===== config.mk =====
export PLATFORM = ihp-sg13g2
export DESIGN_NAME = tx_resp_arbiter
export DESIGN_NICKNAME = d
export VERILOG_FILES = /design/src/rtl/tx_resp_arbiter_pkg.sv /design/src/rtl/tx_resp_arbiter_resp_slot.sv /design/src/rtl/tx_resp_arbiter.sv
export SDC_FILE = /design/constraint.sdc
export NUM_CORES = 1
export LEC_CHECK = 0
export ABC_CLOCK_PERIOD_IN_PS = 1400
export BUFFER_PORTS_ARGS = -buffer_cell sg13g2_buf_2
export CORE_UTILIZATION = 53
export DETAILED_ROUTE_END_ITERATION = 10
export PLACE_DENSITY = 0.87
export SYNTH_ARGS = -nofsm -noshare
export SYNTH_HDL_FRONTEND = slang
export SYNTH_SLANG_ARGS = --single-unit
export TNS_END_PERCENT = 30

===== constraint.sdc =====
create_clock -name CLK -period 1.4 [get_ports CLK]
set_input_delay 0.21 -clock CLK [delete_from_list [all_inputs] [get_ports CLK]]
set_output_delay 0.21 -clock CLK [all_outputs]
set_load 0.005 [all_outputs]

===== src/rtl/tx_resp_arbiter_pkg.sv =====
// Shared types and constants for the UART TX response arbiter.
package tx_resp_arbiter_pkg;

  typedef enum logic [1:0] {
    IDLE        = 2'd0,
    SEND_RF     = 2'd1,
    SEND_ALU_B0 = 2'd2,
    SEND_ALU_B1 = 2'd3
  } arb_state_e;

  localparam logic GNT_RF  = 1'b0;
  localparam logic GNT_ALU = 1'b1;

  localparam int DATA_WIDTH_DEF = 8;

endpackage


===== src/rtl/tx_resp_arbiter_resp_slot.sv =====
// One-deep response holding slot: captures a valid pulse, frees on request,
// flags a sticky overrun when a pulse arrives while still occupied.
module resp_slot
  import tx_resp_arbiter_pkg::*;
#(
  parameter int W = DATA_WIDTH_DEF
) (
  input  logic         clk_i,
  input  logic         rst_ni,
  input  logic         valid_i,
  input  logic [W-1:0] data_i,
  input  logic         free_i,
  input  logic         clr_ovr_i,
  output logic         pend_o,
  output logic [W-1:0] data_o,
  output logic         overrun_o
);

  logic         pend_q, pend_d;
  logic [W-1:0] data_q, data_d;
  logic         ovr_q, ovr_d;
  logic         load;

  always_comb begin
    // A slot being freed this cycle may accept new data without an overrun.
    load   = valid_i & (~pend_q | free_i);
    pend_d = load | (pend_q & ~free_i);
    data_d = load ? data_i : data_q;
    ovr_d  = (valid_i & pend_q & ~free_i) | (ovr_q & ~clr_ovr_i);
  end

  always_ff @(posedge clk_i or negedge rst_ni) begin
    if (!rst_ni) begin
      pend_q <= 1'b0;
      data_q <= '0;
      ovr_q  <= 1'b0;
    end else begin
      pend_q <= pend_d;
      data_q <= data_d;
      ovr_q  <= ovr_d;
    end
  end

  assign pend_o    = pend_q;
  assign data_o    = data_q;
  assign overrun_o = ovr_q;

endmodule


===== src/rtl/tx_resp_arbiter.sv =====
// Round-robin scheduler of RF and ALU responses onto the TX FIFO write port.
// state       | meaning
// IDLE        | no write this cycle; pick next pending slot
// SEND_RF     | present RF byte, leave when FIFO accepts it
// SEND_ALU_B0 | present first ALU byte
// SEND_ALU_B1 | present second ALU byte, free ALU slot on accept
module tx_resp_arbiter
  import tx_resp_arbiter_pkg::*;
#(
  parameter int DATA_WIDTH    = DATA_WIDTH_DEF,
  parameter bit ALU_LSB_FIRST = 1'b1
) (
  input  logic                    CLK,
  input  logic                    RST,
  input  logic [DATA_WIDTH-1:0]   RdData,
  input  logic                    RdData_valid,
  input  logic [2*DATA_WIDTH-1:0] ALU_OUT,
  input  logic                    OUT_valid,
  input  logic                    FIFO_FULL,
  input  logic                    CLR_OVERRUN,
  output logic [DATA_WIDTH-1:0]   WR_DATA_FIFO,
  output logic                    WR_INC,
  output logic                    RF_PEND,
  output logic                    ALU_PEND,
  output logic                    RF_OVERRUN,
  output logic                    ALU_OVERRUN
);

  arb_state_e                state_q, state_d;
  logic                      last_grant_q, last_grant_d;
  logic [DATA_WIDTH-1:0]     wr_data_q, wr_data_d;
  logic                      rf_pend, alu_pend, rf_free, alu_free;
  logic [DATA_WIDTH-1:0]     rf_data;
  logic [2*DATA_WIDTH-1:0]   alu_data;
  logic [DATA_WIDTH-1:0]     alu_first, alu_second;

  assign rf_free  = (state_q == SEND_RF) & ~FIFO_FULL;
  assign alu_free = (state_q == SEND_ALU_B1) & ~FIFO_FULL;

  resp_slot #(.W(DATA_WIDTH)) u_rf_slot (
    .clk_i     (CLK),
    .rst_ni    (RST),
    .valid_i   (RdData_valid),
    .data_i    (RdData),
    .free_i    (rf_free),
    .clr_ovr_i (CLR_OVERRUN),
    .pend_o    (rf_pend),
    .data_o    (rf_data),
    .overrun_o (RF_OVERRUN)
  );

  resp_slot #(.W(2*DATA_WIDTH)) u_alu_slot (
    .clk_i     (CLK),
    .rst_ni    (RST),
    .valid_i   (OUT_valid),
    .data_i    (ALU_OUT),
    .free_i    (alu_free),
    .clr_ovr_i (CLR_OVERRUN),
    .pend_o    (alu_pend),
    .data_o    (alu_data),
    .overrun_o (ALU_OVERRUN)
  );

  assign alu_first  = ALU_LSB_FIRST ? alu_data[DATA_WIDTH-1:0] : alu_data[2*DATA_WIDTH-1:DATA_WIDTH];
  assign alu_second = ALU_LSB_FIRST ? alu_data[2*DATA_WIDTH-1:DATA_WIDTH] : alu_data[DATA_WIDTH-1:0];

  always_comb begin
    state_d      = state_q;
    last_grant_d = last_grant_q;
    unique case (state_q)
      IDLE: begin
        // Grant history only matters for ties, so it moves only on a tie.
        if (rf_pend && alu_pend) begin
          if (last_grant_q == GNT_ALU) begin
            state_d      = SEND_RF;
            last_grant_d = GNT_RF;
          end else begin
            state_d      = SEND_ALU_B0;
            last_grant_d = GNT_ALU;
          end
        end else if (rf_pend) begin
          state_d = SEND_RF;
        end else if (alu_pend) begin
          state_d = SEND_ALU_B0;
        end
      end
      SEND_RF:     if (!FIFO_FULL) state_d = IDLE;
      SEND_ALU_B0: if (!FIFO_FULL) state_d = SEND_ALU_B1;
      SEND_ALU_B1: if (!FIFO_FULL) state_d = IDLE;
      default:     state_d = IDLE;
    endcase

    // Output byte follows the state being entered, so it is ready in its first cycle.
    unique case (state_d)
      SEND_RF:     wr_data_d = rf_data;
      SEND_ALU_B0: wr_data_d = alu_first;
      SEND_ALU_B1: wr_data_d = alu_second;
      default:     wr_data_d = '0;
    endcase
  end

  always_ff @(posedge CLK or negedge RST) begin
    if (!RST) begin
      state_q      <= IDLE;
      last_grant_q <= GNT_ALU;
      wr_data_q    <= '0;
    end else begin
      state_q      <= state_d;
      last_grant_q <= last_grant_d;
      wr_data_q    <= wr_data_d;
    end
  end

  assign WR_DATA_FIFO = wr_data_q;
  assign WR_INC       = (state_q != IDLE) & ~FIFO_FULL;
  assign RF_PEND      = rf_pend;
  assign ALU_PEND     = alu_pend;

endmodule


# Yosys cells after proc, flatten, opt, wreduce, memory -nomap -nowiden
# Cells that the tools add are included.
# op_classes
eq_ne	6
n_bitwise	25
n_mux	9
n_reduce_logical	5
# ops
op	n
$pmux W8 S3	1
$and A1 B1 Y1	13
$mux W2	6
$eq A2 B2 Y1 const B	4
$not A1 Y1	6
$or A1 B1 Y1	6
$pmux W2 S3	1
$eq A2 B1 Y1 const B	2
$logic_not A2 Y1	1
$reduce_and A2 Y1	1
$reduce_bool A2 Y1	1
$reduce_or A2 Y1	1
$logic_and A1 B1 Y1	1
$mux W1	1
# totals
word_cells	54
output_inout_bits	13
ff_bits	39
input_bits	30

# Depth between registers and ports, before layout
# Gate-level depths: netlist of run 1.
# depth
depth_word	6
depth_mapped	6
mapped_depth_nobuf	5

# Hierarchy
# A second synthesis of run 1 with hierarchy kept.
# hier_totals
cells_unflattened	144
hier_area_um2	3215.1
# modules_own_cells
mod	area_per_inst_um2	seq_area_each_um2	cells_per_inst	n_inst
resp_slot at u_alu_slot	1262.8	881.8	41	1
tx_resp_arbiter	1261.0	538.9	79	1
resp_slot at u_rf_slot	691.3	489.9	24	1

# Worst setup path after synthesis of run 1
# No wires, ideal clock.
# synth_path
kind	input to register
startpoint	input port FIFO_FULL
endpoint	register u_alu_slot.data_q[10], in the netlist u_alu_slot.data_o[10]
required_time_ps	1278
arrival_time_ps	897
cell_stages	6
path_slack_ps	381
path_buffers	2
setup_ps	122
path_cell_list	nand2b_2 -> o21ai_1 -> and2_1 -> buf_4 -> buf_8 -> mux2_1
# synth_between
elab_chain_len	4
# synth_rtl
element	line_no	rtl
start, declared	tx_resp_arbiter.sv:19	input logic FIFO_FULL,
$not A1 Y1	tx_resp_arbiter.sv:38	assign alu_free = (state_q == SEND_ALU_B1) & ~FIFO_FULL;
$and A1 B1 Y1	tx_resp_arbiter.sv:38	
$or A1 B1 Y1	tx_resp_arbiter_resp_slot.sv:26	load = valid_i & (~pend_q | free_i);
$and A1 B1 Y1	tx_resp_arbiter_resp_slot.sv:26	
end signal, assigned	tx_resp_arbiter_resp_slot.sv:39	data_q <= data_d;
end, declared	tx_resp_arbiter_resp_slot.sv:20	logic [W-1:0] data_q, data_d;
# No other way between the ends.
# A chain may end at the register's enable or synchronous reset.

# Worst setup path after layout of run 1
# layout_path
startpoint	register state_q[0]
endpoint	register u_alu_slot.data_q[9], in the netlist u_alu_slot.data_o[9]
# layout_between
elab_chain_len	4
# layout_rtl
element	line_no	rtl
start, declared	tx_resp_arbiter.sv:29	arb_state_e state_q, state_d;
start signal, assigned	tx_resp_arbiter.sv:108	state_q <= state_d;
$eq A2 B2 Y1	tx_resp_arbiter.sv:38	
$and A1 B1 Y1	tx_resp_arbiter.sv:38	
$or A1 B1 Y1	tx_resp_arbiter_resp_slot.sv:26	
$and A1 B1 Y1	tx_resp_arbiter_resp_slot.sv:26	
# No other way between the ends.

==> results of run 1 <==
-- path summary, 6_finish.rpt --
kind | to | start | slack (ns)
max in group asynchronous | WR_DATA_FIFO[1] | RST | 0.77
setup / recovery | u_alu_slot.data_o[9] | state_q[0] | 0.17
min in group asynchronous | u_rf_slot.data_o[5] | RST | 0.23
hold / removal | u_alu_slot.data_o[12] | ALU_OUT[12] | 0.18
hold reg to reg | u_rf_slot.overrun_o | u_rf_slot.overrun_o | 0.29
setup reg to reg | u_alu_slot.data_o[9] | state_q[0] | 0.17
-- power breakdown --
group          internal [uW]  switching [uW]  total (uW)
clock network            237             228         465
registers               2240             220        2460
logic                    598             489        1090
-- kinds of logic after synthesis --
kind of cell           Yosys count  share of synthesized area, %
flip-flops                      39                         60.38
AND/OR/NAND/NOR                 36                         10.67
AO/OA/AOI/OAI                   32                         11.47
multiplexers                    24                         13.76
buffers and inverters           11                         3.268
XOR/XNOR                         1                        0.4587
-- critical path, stage by stage (launching register included) --
cell	delay, ns
dfrbpq_1	0.25
nand2b_2	0.09
o21ai_1	0.16
and2_1	0.17
buf_1	0.23
mux2_1	0.21
-- final cells by class --
class / count / share of cell area [%]
Sequential cell: 39 / 51.69
Multi-Input combinational cell: 93 / 31.12
Timing Repair Buffer: 55 / 12.91
Clock buffer: 9 / 3.535
Inverter: 4 / 0.5891
Clock inverter: 1 / 0.1473
-- registers in the layout, indices dropped and copies added, names as in the netlist --
signal,cells
u_alu_slot.data_o,16
WR_DATA_FIFO,8
u_alu_slot.overrun_o,1
u_rf_slot.overrun_o,1
state_q,2
u_rf_slot.pend_o,1
last_grant_q,1
u_rf_slot.data_o,8
u_alu_slot.pend_o,1
-- placed cells by master, fill, tap and decap left out, types with 6 or more instances in the layout --
master,count
a21o_1,8
a21oi_1,10
a221oi_1,8
and3_1,8
buf_1,12
buf_2,43
buf_4,9
dfrbpq_1,39
mux2_1,24
nand2_1,11
o21ai_1,6
-- layer usage --
| layer | wire (um) | vias to the layer above |
|---|---|---|
| Metal1 | - | 661 |
| Metal2 | 3080 | 567 |
| Metal3 | 2165 | 32 |
| Metal4 | 149 | 0 |
| Metal5 | 0 | - |
-- per-stage QoR --
stage               utilization [%]  worst slack [ns]
floorplan                         -            0.3811
global placement              61.31            0.1361
detailed placement            61.31           0.07207
CTS                           63.66            0.1481
global route                  63.66           0.06177
finish                        63.66            0.1676
==> impl_summary.txt, run 1 <==
----------------------------------------------------
[Run status]
  Result of the run ... finished clean

[Clock network]
  Clock root buffer ... buf_4
  Clock tree from TritonCTS ... built
  Clock buffer depth ... 2
  Clock transition at the registers of the reported paths ... 0.04 ns
  Post-CTS Hold Fix Bufs ... 0
  Clock tree sinks ... 39
  Deepest level of the CTS H-tree ... 3
  Clock latency reported for the late side of the worst-skew pair ... 0.22 ns
  Num CTS Buffers ... 9
  CTS-repair resized insts ... 0
  Number of buffers inserted by post-CTS setup repair ... 0

[Die]
  Number of top-level pins ... 43
  Die outline height ... 112.3 um
  Std-Cell Rows ... 20
  Floorplan Core Area ... 5806 um^2
  Number of tap instances ... 0
  Starting utilization of the core area ... 54.50%
  Chip width ... 112.3 um
  Total die area ... 12600 um^2

[Cells and area]
  Area used by sequential logic in the layout ... 1911 um^2
  Non-filler instance count after layout ... 201
  Fillcell total ... 275
  Number of diodes added for antenna fixing ... 0
  Non-Filler Cell Area, Final ... 3696 um^2
  Area Growth Syn to Fin ... 16.80%
  Total Nets Final ... 232
  Share of post-route cells with drive strength above 1 ... 26.87%
  Footprint of the multi-input gates ... 1150 um^2

[STA]
  Pins Over Slew Limit ... 0
  Hold Violations, Final ... 0
  Post-route clock skew ... 0.003155 ns
  RSZ-0062 raised after global routing ... no
  Final worst path period need ... 1.232 ns
  Least-Margin Pin Slew ... 0.3176 ns
  Max-fanout violation count ... 0
  Share of the clock period used by the worst path after layout ... 88.03%
  Fmax ... 0.8114 GHz
  Headroom to the max-slew limit ... 87.33%
  Total Neg Setup Slack ... 0 ns
  Worst slack on hold paths ... 0.1753 ns
  Final setup violation count ... 0

[Synthesis]
  FF+latch count, synth ... 39
  Sequential element share of the synthesized area ... 60.38%
  Flip-flop cell with the highest count after synthesis ... dfrbpq_1
  Post-synth top area share ... 60.38%
  Number of distinct library cells after synthesis ... 20
  Synth area leader ... dfrbpq_1
  Most used standard cell by instance count after synthesis ... dfrbpq_1
  Yosys Warn Count ... 1
  Leading cell types by count after synthesis ... dfrbpq_1 (39), mux2_1 (24), nand2_1 (11)
  Number of standard cells after synthesis ... 143
  Dominant cells by area after synthesis ... dfrbpq_1 (60%), mux2_1 (14%), a221oi_1 (3.7%)
  Syn_nets ... 173
  Mapped cell area ... 3164 um^2
  Mean cell area of the mapped netlist ... 22.13 um^2

[Detailed routing]
  Antenna Violating Nets Remaining ... 0
  Total wirelength of the detailed-routed design ... 5395 um
  Total via count in the routed design ... 1260
  DRC errors left ... 0
  Number of detailed-routing iterations run before antenna repair ... 4
  Average wire per standard cell ... 26.84 um
  First DRT Iteration DRCs ... 94
  Vias per std cell ... 6.269

[Power]
  Power density relative to cell area ... 1085 nW/um^2
  Largest voltage drop on the vdd net ... 7.493 mV
  Standby leakage power ... 0.1569 uW
  Total power draw ... 4012 uW

[GRT]
  First-pass GRT wire length ... 8532 um
  Number of antenna violations at the first check in global routing ... 0
  Maximum number of pins on one net before global-route repair ... 9
  Grt Metal4 use ... 0%
  Total GRT Usage ... 6.370%
  Aggregate global routing overflow ... 0
  Number of global-route vias before repair ... 1355
  Busiest grt layer ... Metal2
  Metal3 routing resource usage after global routing ... 9.159%
  Metal2 Use GR ... 17.38%

[Placement]
  Instance count after placement with tap cells included ... 191
  Count of input and output buffers ... 42
  Estimated wirelength of the detail-placed design ... 4316 um
  Placed standard-cell area ... 3560 um^2
  Final weighted congestion in routability-driven placement ... 0.4734

[Worst setup path]
  Cell depth of the worst flop-to-flop path ... 5
  Startpoint-to-endpoint class of the critical path ... reg -> reg
  Element type at the critical path start ... register
  Required time of the critical path ... 1.51 ns
  Arrival time at the worst endpoint ... 1.34 ns
  Sort of element at the end of the critical path ... register
  Max Fanout on Critical Path ... 8

[Hold path]
  Worst hold stages ... 2
  Worst hold path class ... in -> reg

[Flow run]
  Maximum Capacitance Violations ... 0

----------------------------------------------------
Power figures use the tool's default switching activity.
==> run 2: changes to the inputs <==
--- a/config.mk
+++ b/config.mk
@@ -6,7 +6,7 @@
 export NUM_CORES = 1
 export LEC_CHECK = 0
 export ABC_CLOCK_PERIOD_IN_PS = 1400
-export BUFFER_PORTS_ARGS = -buffer_cell sg13g2_buf_2
+export BUFFER_PORTS_ARGS = -buffer_cell sg13g2_buf_1
 export CORE_UTILIZATION = 53
 export DETAILED_ROUTE_END_ITERATION = 10
 export PLACE_DENSITY = 0.87
==> impl_summary.txt, run 2 (same netlist as run 1, synthesis figures left out) <==
----------------------------------------------------
[Placement]
  Estimated wirelength of the detail-placed design ... 4327 um
  Final weighted congestion in routability-driven placement ... 0.4755
  Count of input and output buffers ... 42
  Instance count after placement with tap cells included ... 193

[GRT]
  Maximum number of pins on one net before global-route repair ... 9
  Number of antenna violations at the first check in global routing ... 0
  Number of global-route vias before repair ... 1269
  Aggregate global routing overflow ... 0
  Total GRT Usage ... 6.138%
  First-pass GRT wire length ... 8100 um

[Detailed routing]
  DRC errors left ... 0
  Total via count in the routed design ... 1253
  Total wirelength of the detailed-routed design ... 5387 um
  Antenna Violating Nets Remaining ... 0
  Average wire per standard cell ... 26.54 um
  Vias per std cell ... 6.172
  Number of detailed-routing iterations run before antenna repair ... 4
  First DRT Iteration DRCs ... 83

[Clock network]
  Post-CTS Hold Fix Bufs ... 0
  Clock transition at the registers of the reported paths ... 0.04 ns
  Deepest level of the CTS H-tree ... 3
  Clock buffer depth ... 2
  CTS-repair resized insts ... 0
  Clock tree sinks ... 39
  Clock latency reported for the late side of the worst-skew pair ... 0.22 ns
  Number of buffers inserted by post-CTS setup repair ... 0
  Clock root buffer ... buf_4
  Num CTS Buffers ... 9
  Clock tree from TritonCTS ... built

[Die]
  Total die area ... 12600 um^2
  Number of top-level pins ... 43
  Std-Cell Rows ... 20
  Starting utilization of the core area ... 54.50%
  Chip width ... 112.3 um
  Floorplan Core Area ... 5806 um^2
  Number of tap instances ... 0
  Die outline height ... 112.3 um

[Worst setup path]
  Endpoint of the worst-slack reg-to-reg timing path ... u_alu_slot.data_o[9]
  Element type at the critical path start ... register
  Crit path to ... u_alu_slot.data_o[9]
  Critical path startpoint ... state_q[0]
  Max Fanout on Critical Path ... 7
  Sort of element at the end of the critical path ... register
  Reg-to-Reg Start ... state_q[0]
  Required time of the critical path ... 1.50 ns
  Arrival time at the worst endpoint ... 1.28 ns
  Startpoint-to-endpoint class of the critical path ... reg -> reg
  Slack of the worst reg-to-reg path ... 0.22 ns
  Cell depth of the worst flop-to-flop path ... 5

[Power]
  Power density relative to cell area ... 1096 nW/um^2
  Largest voltage drop on the vdd net ... 9.208 mV
  Standby leakage power ... 0.1594 uW

[STA]
  Final worst path period need ... 1.179 ns
  Post-route clock skew ... 0.004976 ns
  Hold Violations, Final ... 0
  Fmax ... 0.8484 GHz
  Total Neg Setup Slack ... 0 ns
  Pins Over Slew Limit ... 0
  Headroom to the max-slew limit ... 84.99%
  Max-fanout violation count ... 0
  RSZ-0062 raised after global routing ... no
  Least-Margin Pin Slew ... 0.3763 ns
  Final setup violation count ... 0
  Share of the clock period used by the worst path after layout ... 84.19%

[Run status]
  Result of the run ... finished clean

[Cells and area]
  Leading cell type in the layout, fill and taps excluded ... buf_1
  Non-filler instance count after layout ... 203
  Total Nets Final ... 234
  Area Growth Syn to Fin ... 14.91%
  Number of diodes added for antenna fixing ... 0
  Share of post-route cells with drive strength above 1 ... 6.404%
  Top library cells by usage in the layout, fill and taps aside ... buf_1 (55), dfrbpq_1 (39), mux2_1 (24), nand2_1 (11), a21oi_1 (10)
  Max FFs per register ... 16

[Hold path]
  Worst hold path class ... in -> reg

[Flow run]
  Maximum Capacitance Violations ... 0

----------------------------------------------------
-- run 2: cell count changes in the layout (fill, tap and decap cells not counted) --
cell,change
buf_2,-41
buf_1,+43
-- run 2: per-layer routing --
metal | global-route usage, % | vias up | wire [um]
Metal5 | 0 | - | 0
Metal4 | 0 | 0 | 102
Metal3 | 8.466 | 31 | 2162
Metal2 | 17.23 | 558 | 3122
Metal1 | - | 664 | -
-- run 2: critical path: stages, from the launching register on --
cell and delay [ns]:
dfrbpq_1 0.24, nand2b_2 0.10, o21ai_1 0.16, and2_1 0.15, buf_1 0.21, mux2_1 0.20
-- run 2: per-stage QoR --
step / power [uW] / utilization [%] / setup slack [ns] / area, um^2 / hold slack (ns)
final: 3986 / 62.63 / 0.2214 / 3636 / 0.1736
after global routing: 4177 / 62.63 / 0.1662 / 3636 / 0.1490
after CTS: 3998 / 62.63 / 0.2293 / 3636 / 0.1651
after detailed placement: 3532 / 60.28 / 0.1287 / 3500 / 0.2949
after global placement: 3453 / 60.28 / 0.1840 / 3500 / 0.2742
after floorplan: 3202 / - / 0.3811 / 3164 / 0.2671
-- run 2: how the worst min path moves through the flow --
stage	startpoint	end	cells after the start
floorplan	last_grant_q	last_grant_q	1
global placement	u_rf_slot.overrun_o	u_rf_slot.overrun_o	2
detailed placement	u_alu_slot.overrun_o	u_alu_slot.overrun_o	2
CTS	OUT_valid	u_alu_slot.pend_o	3
global route	OUT_valid	u_alu_slot.pend_o	3
finish	OUT_valid	u_alu_slot.pend_o	3
-- run 2: area by class of cell --
type	instances	area, um^2
Clock buffer	9	130.6
Clock inverter	1	5.443
Fill cell	278	2170
Inverter	4	21.77
Multi-Input combinational cell	93	1150
Sequential cell	39	1911
Timing Repair Buffer	57	417.3
-- run 2: where the power goes --
group          internal, uW  switching, uW  total (uW)
Sequential             2240            227        2470
Combinational           566            492        1060
Clock                   237            223         460
==> run 3: changes to the inputs <==
--- a/config.mk
+++ b/config.mk
@@ -5,11 +5,11 @@
 export SDC_FILE = /design/constraint.sdc
 export NUM_CORES = 1
 export LEC_CHECK = 0
-export ABC_CLOCK_PERIOD_IN_PS = 1400
+export ABC_CLOCK_PERIOD_IN_PS = 950
 export BUFFER_PORTS_ARGS = -buffer_cell sg13g2_buf_1
-export CORE_UTILIZATION = 53
+export CORE_UTILIZATION = 48
 export DETAILED_ROUTE_END_ITERATION = 10
-export PLACE_DENSITY = 0.87
+export PLACE_DENSITY = 0.84
 export SYNTH_ARGS = -nofsm -noshare
 export SYNTH_HDL_FRONTEND = slang
 export SYNTH_SLANG_ARGS = --single-unit
==> constraint.sdc (replaced) <==
create_clock -name CLK -period 0.95 [get_ports CLK]
set_input_delay 0.1425 -clock CLK [delete_from_list [all_inputs] [get_ports CLK]]
set_output_delay 0.1425 -clock CLK [all_outputs]
set_load 0.005 [all_outputs]
==> impl_summary.txt, run 3 (same netlist as run 1, synthesis figures left out) <==
----------------------------------------------------
[GRT]
  Maximum number of pins on one net before global-route repair ... 9
  Number of global-route vias before repair ... 1379
  Number of antenna violations at the first check in global routing ... 0
  First-pass GRT wire length ... 8805 um
  Aggregate global routing overflow ... 0
  Total GRT Usage ... 5.906%

[STA]
  RSZ-0062 raised after global routing ... yes
  Fmax ... 0.9876 GHz
  Worst slack on hold paths ... 0.1014 ns
  Final worst path period need ... 1.013 ns
  Least-Margin Pin Slew ... 0.2154 ns
  Pins Over Slew Limit ... 0
  Final setup violation count ... 21
  Post-route clock skew ... 0.006416 ns
  Headroom to the max-slew limit ... 91.41%
  Least setup slack across all paths after layout ... -0.06251 ns
  Hold Violations, Final ... 0
  Share of the clock period used by the worst path after layout ... 106.6%
  Max-fanout violation count ... 0

[Detailed routing]
  Length of routed Metal3 wiring ... 2284 um
  DRC errors left ... 0
  Metal4 routed wirelength ... 125 um
  Average wire per standard cell ... 23.99 um
  Total via count in the routed design ... 1366
  Routed Metal2 length ... 3204 um
  First DRT Iteration DRCs ... 94
  Vias per std cell ... 5.838
  Number of detailed-routing iterations run before antenna repair ... 4
  Antenna Violating Nets Remaining ... 0
  Total wirelength of the detailed-routed design ... 5613 um

[Cells and area]
  Top library cells by usage in the layout, fill and taps aside ... buf_1 (70), dfrbpq_1 (35), mux2_1 (24), buf_4 (12)
  Number of diodes added for antenna fixing ... 0
  Max FFs per register ... 16
  Total Nets Final ... 259
  Area Growth Syn to Fin ... 28.04%
  Share of post-route cells with drive strength above 1 ... 16.24%
  Leading cell type in the layout, fill and taps excluded ... buf_1

[Clock network]
  Num CTS Buffers ... 9
  Clock latency reported for the late side of the worst-skew pair ... 0.22 ns
  Clock tree from TritonCTS ... built
  Clock transition at the registers of the reported paths ... 0.04 ns
  Clock buffer depth ... 2
  Deepest level of the CTS H-tree ... 3
  Clock root buffer ... buf_4
  Clock tree sinks ... 39
  Post-CTS Hold Fix Bufs ... 0

[Run status]
  Violations in the final reports ... negative setup slack
  Result of the run ... finished, violations left

[Die]
  Total die area ... 13500 um^2
  Floorplan Core Area ... 6401 um^2
  Std-Cell Rows ... 21
  Die outline height ... 116.2 um
  Number of top-level pins ... 43
  Chip width ... 116.2 um
  Number of tap instances ... 0
  Starting utilization of the core area ... 49.43%

[Power]
  Largest voltage drop on the vdd net ... 18.07 mV
  Power density relative to cell area ... 1582 nW/um^2
  Standby leakage power ... 0.1770 uW

[Hold path]
  Worst hold path class ... in -> reg

[Worst setup path]
  Startpoint-to-endpoint class of the critical path ... reg -> reg
  Max stage delay on crit path ... 0.23 ns
  Arrival time at the worst endpoint ... 1.12 ns
  Sort of element at the end of the critical path ... register
  Critical path's slowest cell ... dfrbpq_2
  Cell breakdown of the critical path ... inv_1, o21ai_1, and2_2, buf_8, buf_2, mux2_1
  Max Fanout on Critical Path ... 7
  Element type at the critical path start ... register
  Required time of the critical path ... 1.06 ns

[Flow run]
  Maximum Capacitance Violations ... 0

[Placement]
  Count of input and output buffers ... 42
  Final weighted congestion in routability-driven placement ... 0.4982
  Estimated wirelength of the detail-placed design ... 4303 um
  Pre-CTS setup slack ... -0.07541 ns

----------------------------------------------------
## run 3: changes by cell type in the layout (fill, tap and decap cells not counted), sizes merged
cell and delta:
buf +31
## run 3: area by class of cell
type | count | area [um^2]
Fill cell | 311 | 2350
Sequential cell | 39 | 1918
Multi-Input combinational cell | 93 | 1165
Timing Repair Buffer | 82 | 767.5
Clock buffer | 15 | 174.2
Inverter | 4 | 21.77
Clock inverter | 1 | 5.443
## run 3: timing repair
action                     CTS  global route
setup buffers                3             4
pin swaps                    7            13
resized for setup            5            10
setup endpoints to repair   28            29
## run 3: layer usage
metal   up-vias  share of wire (%)  track usage (%)
Metal5        -                  0                0
Metal4        0                2.2                0
Metal3       33                 41            8.661
Metal2      606                 57            15.95
Metal1      727                  -                -
## run 3: worst paths after layout
| kind | endpoint | slack, ns | cells after the start | startpoint |
|---|---|---|---|---|
| max reg2reg | u_alu_slot.data_o[0] | -0.06 | 6 | state_q[1] |
| min in group asynchronous | u_rf_slot.data_o[3] | 0.20 | 1 | RST |
| max in group asynchronous | last_grant_q | 0.46 | 2 | RST |
| max | u_alu_slot.data_o[0] | -0.06 | 6 | state_q[1] |
| min | u_alu_slot.data_o[5] | 0.10 | 2 | ALU_OUT[5] |
| min reg2reg | u_alu_slot.overrun_o | 0.31 | 2 | u_alu_slot.overrun_o |
## run 3: metrics by stage
step                      setup TNS (ns)  util [%]  instance area, um^2  power, uW  instances
after floorplan                        0         -                 3175       4733        143
after global placement            -1.190     58.90                 3770       5380        211
after detailed placement          -1.622     58.90                 3770       5464        211
after CTS                       -0.03645     62.22                 3983       6298        230
after global routing              -2.479     63.29                 4052       6775        234
final                            -0.7302     63.29                 4052       6408        234
## run 3: power by group
group / switching, uW / internal [uW]
registers: 323 / 3310
clock network: 367 / 421
logic: 807 / 1180
total: 1500 / 4910
## run 3: worst max-delay path: cells and delay by family, from the launching register on
| kind | cells | cell delay [ns] |
|---|---|---|
| AOI/OAI and AO/OA | 1 | 0.14 |
| muxes | 1 | 0.15 |
| buffers and inverters | 3 | 0.23 |
| DFF | 1 | 0.23 |
| and+or+nand+nor | 1 | 0.15 |
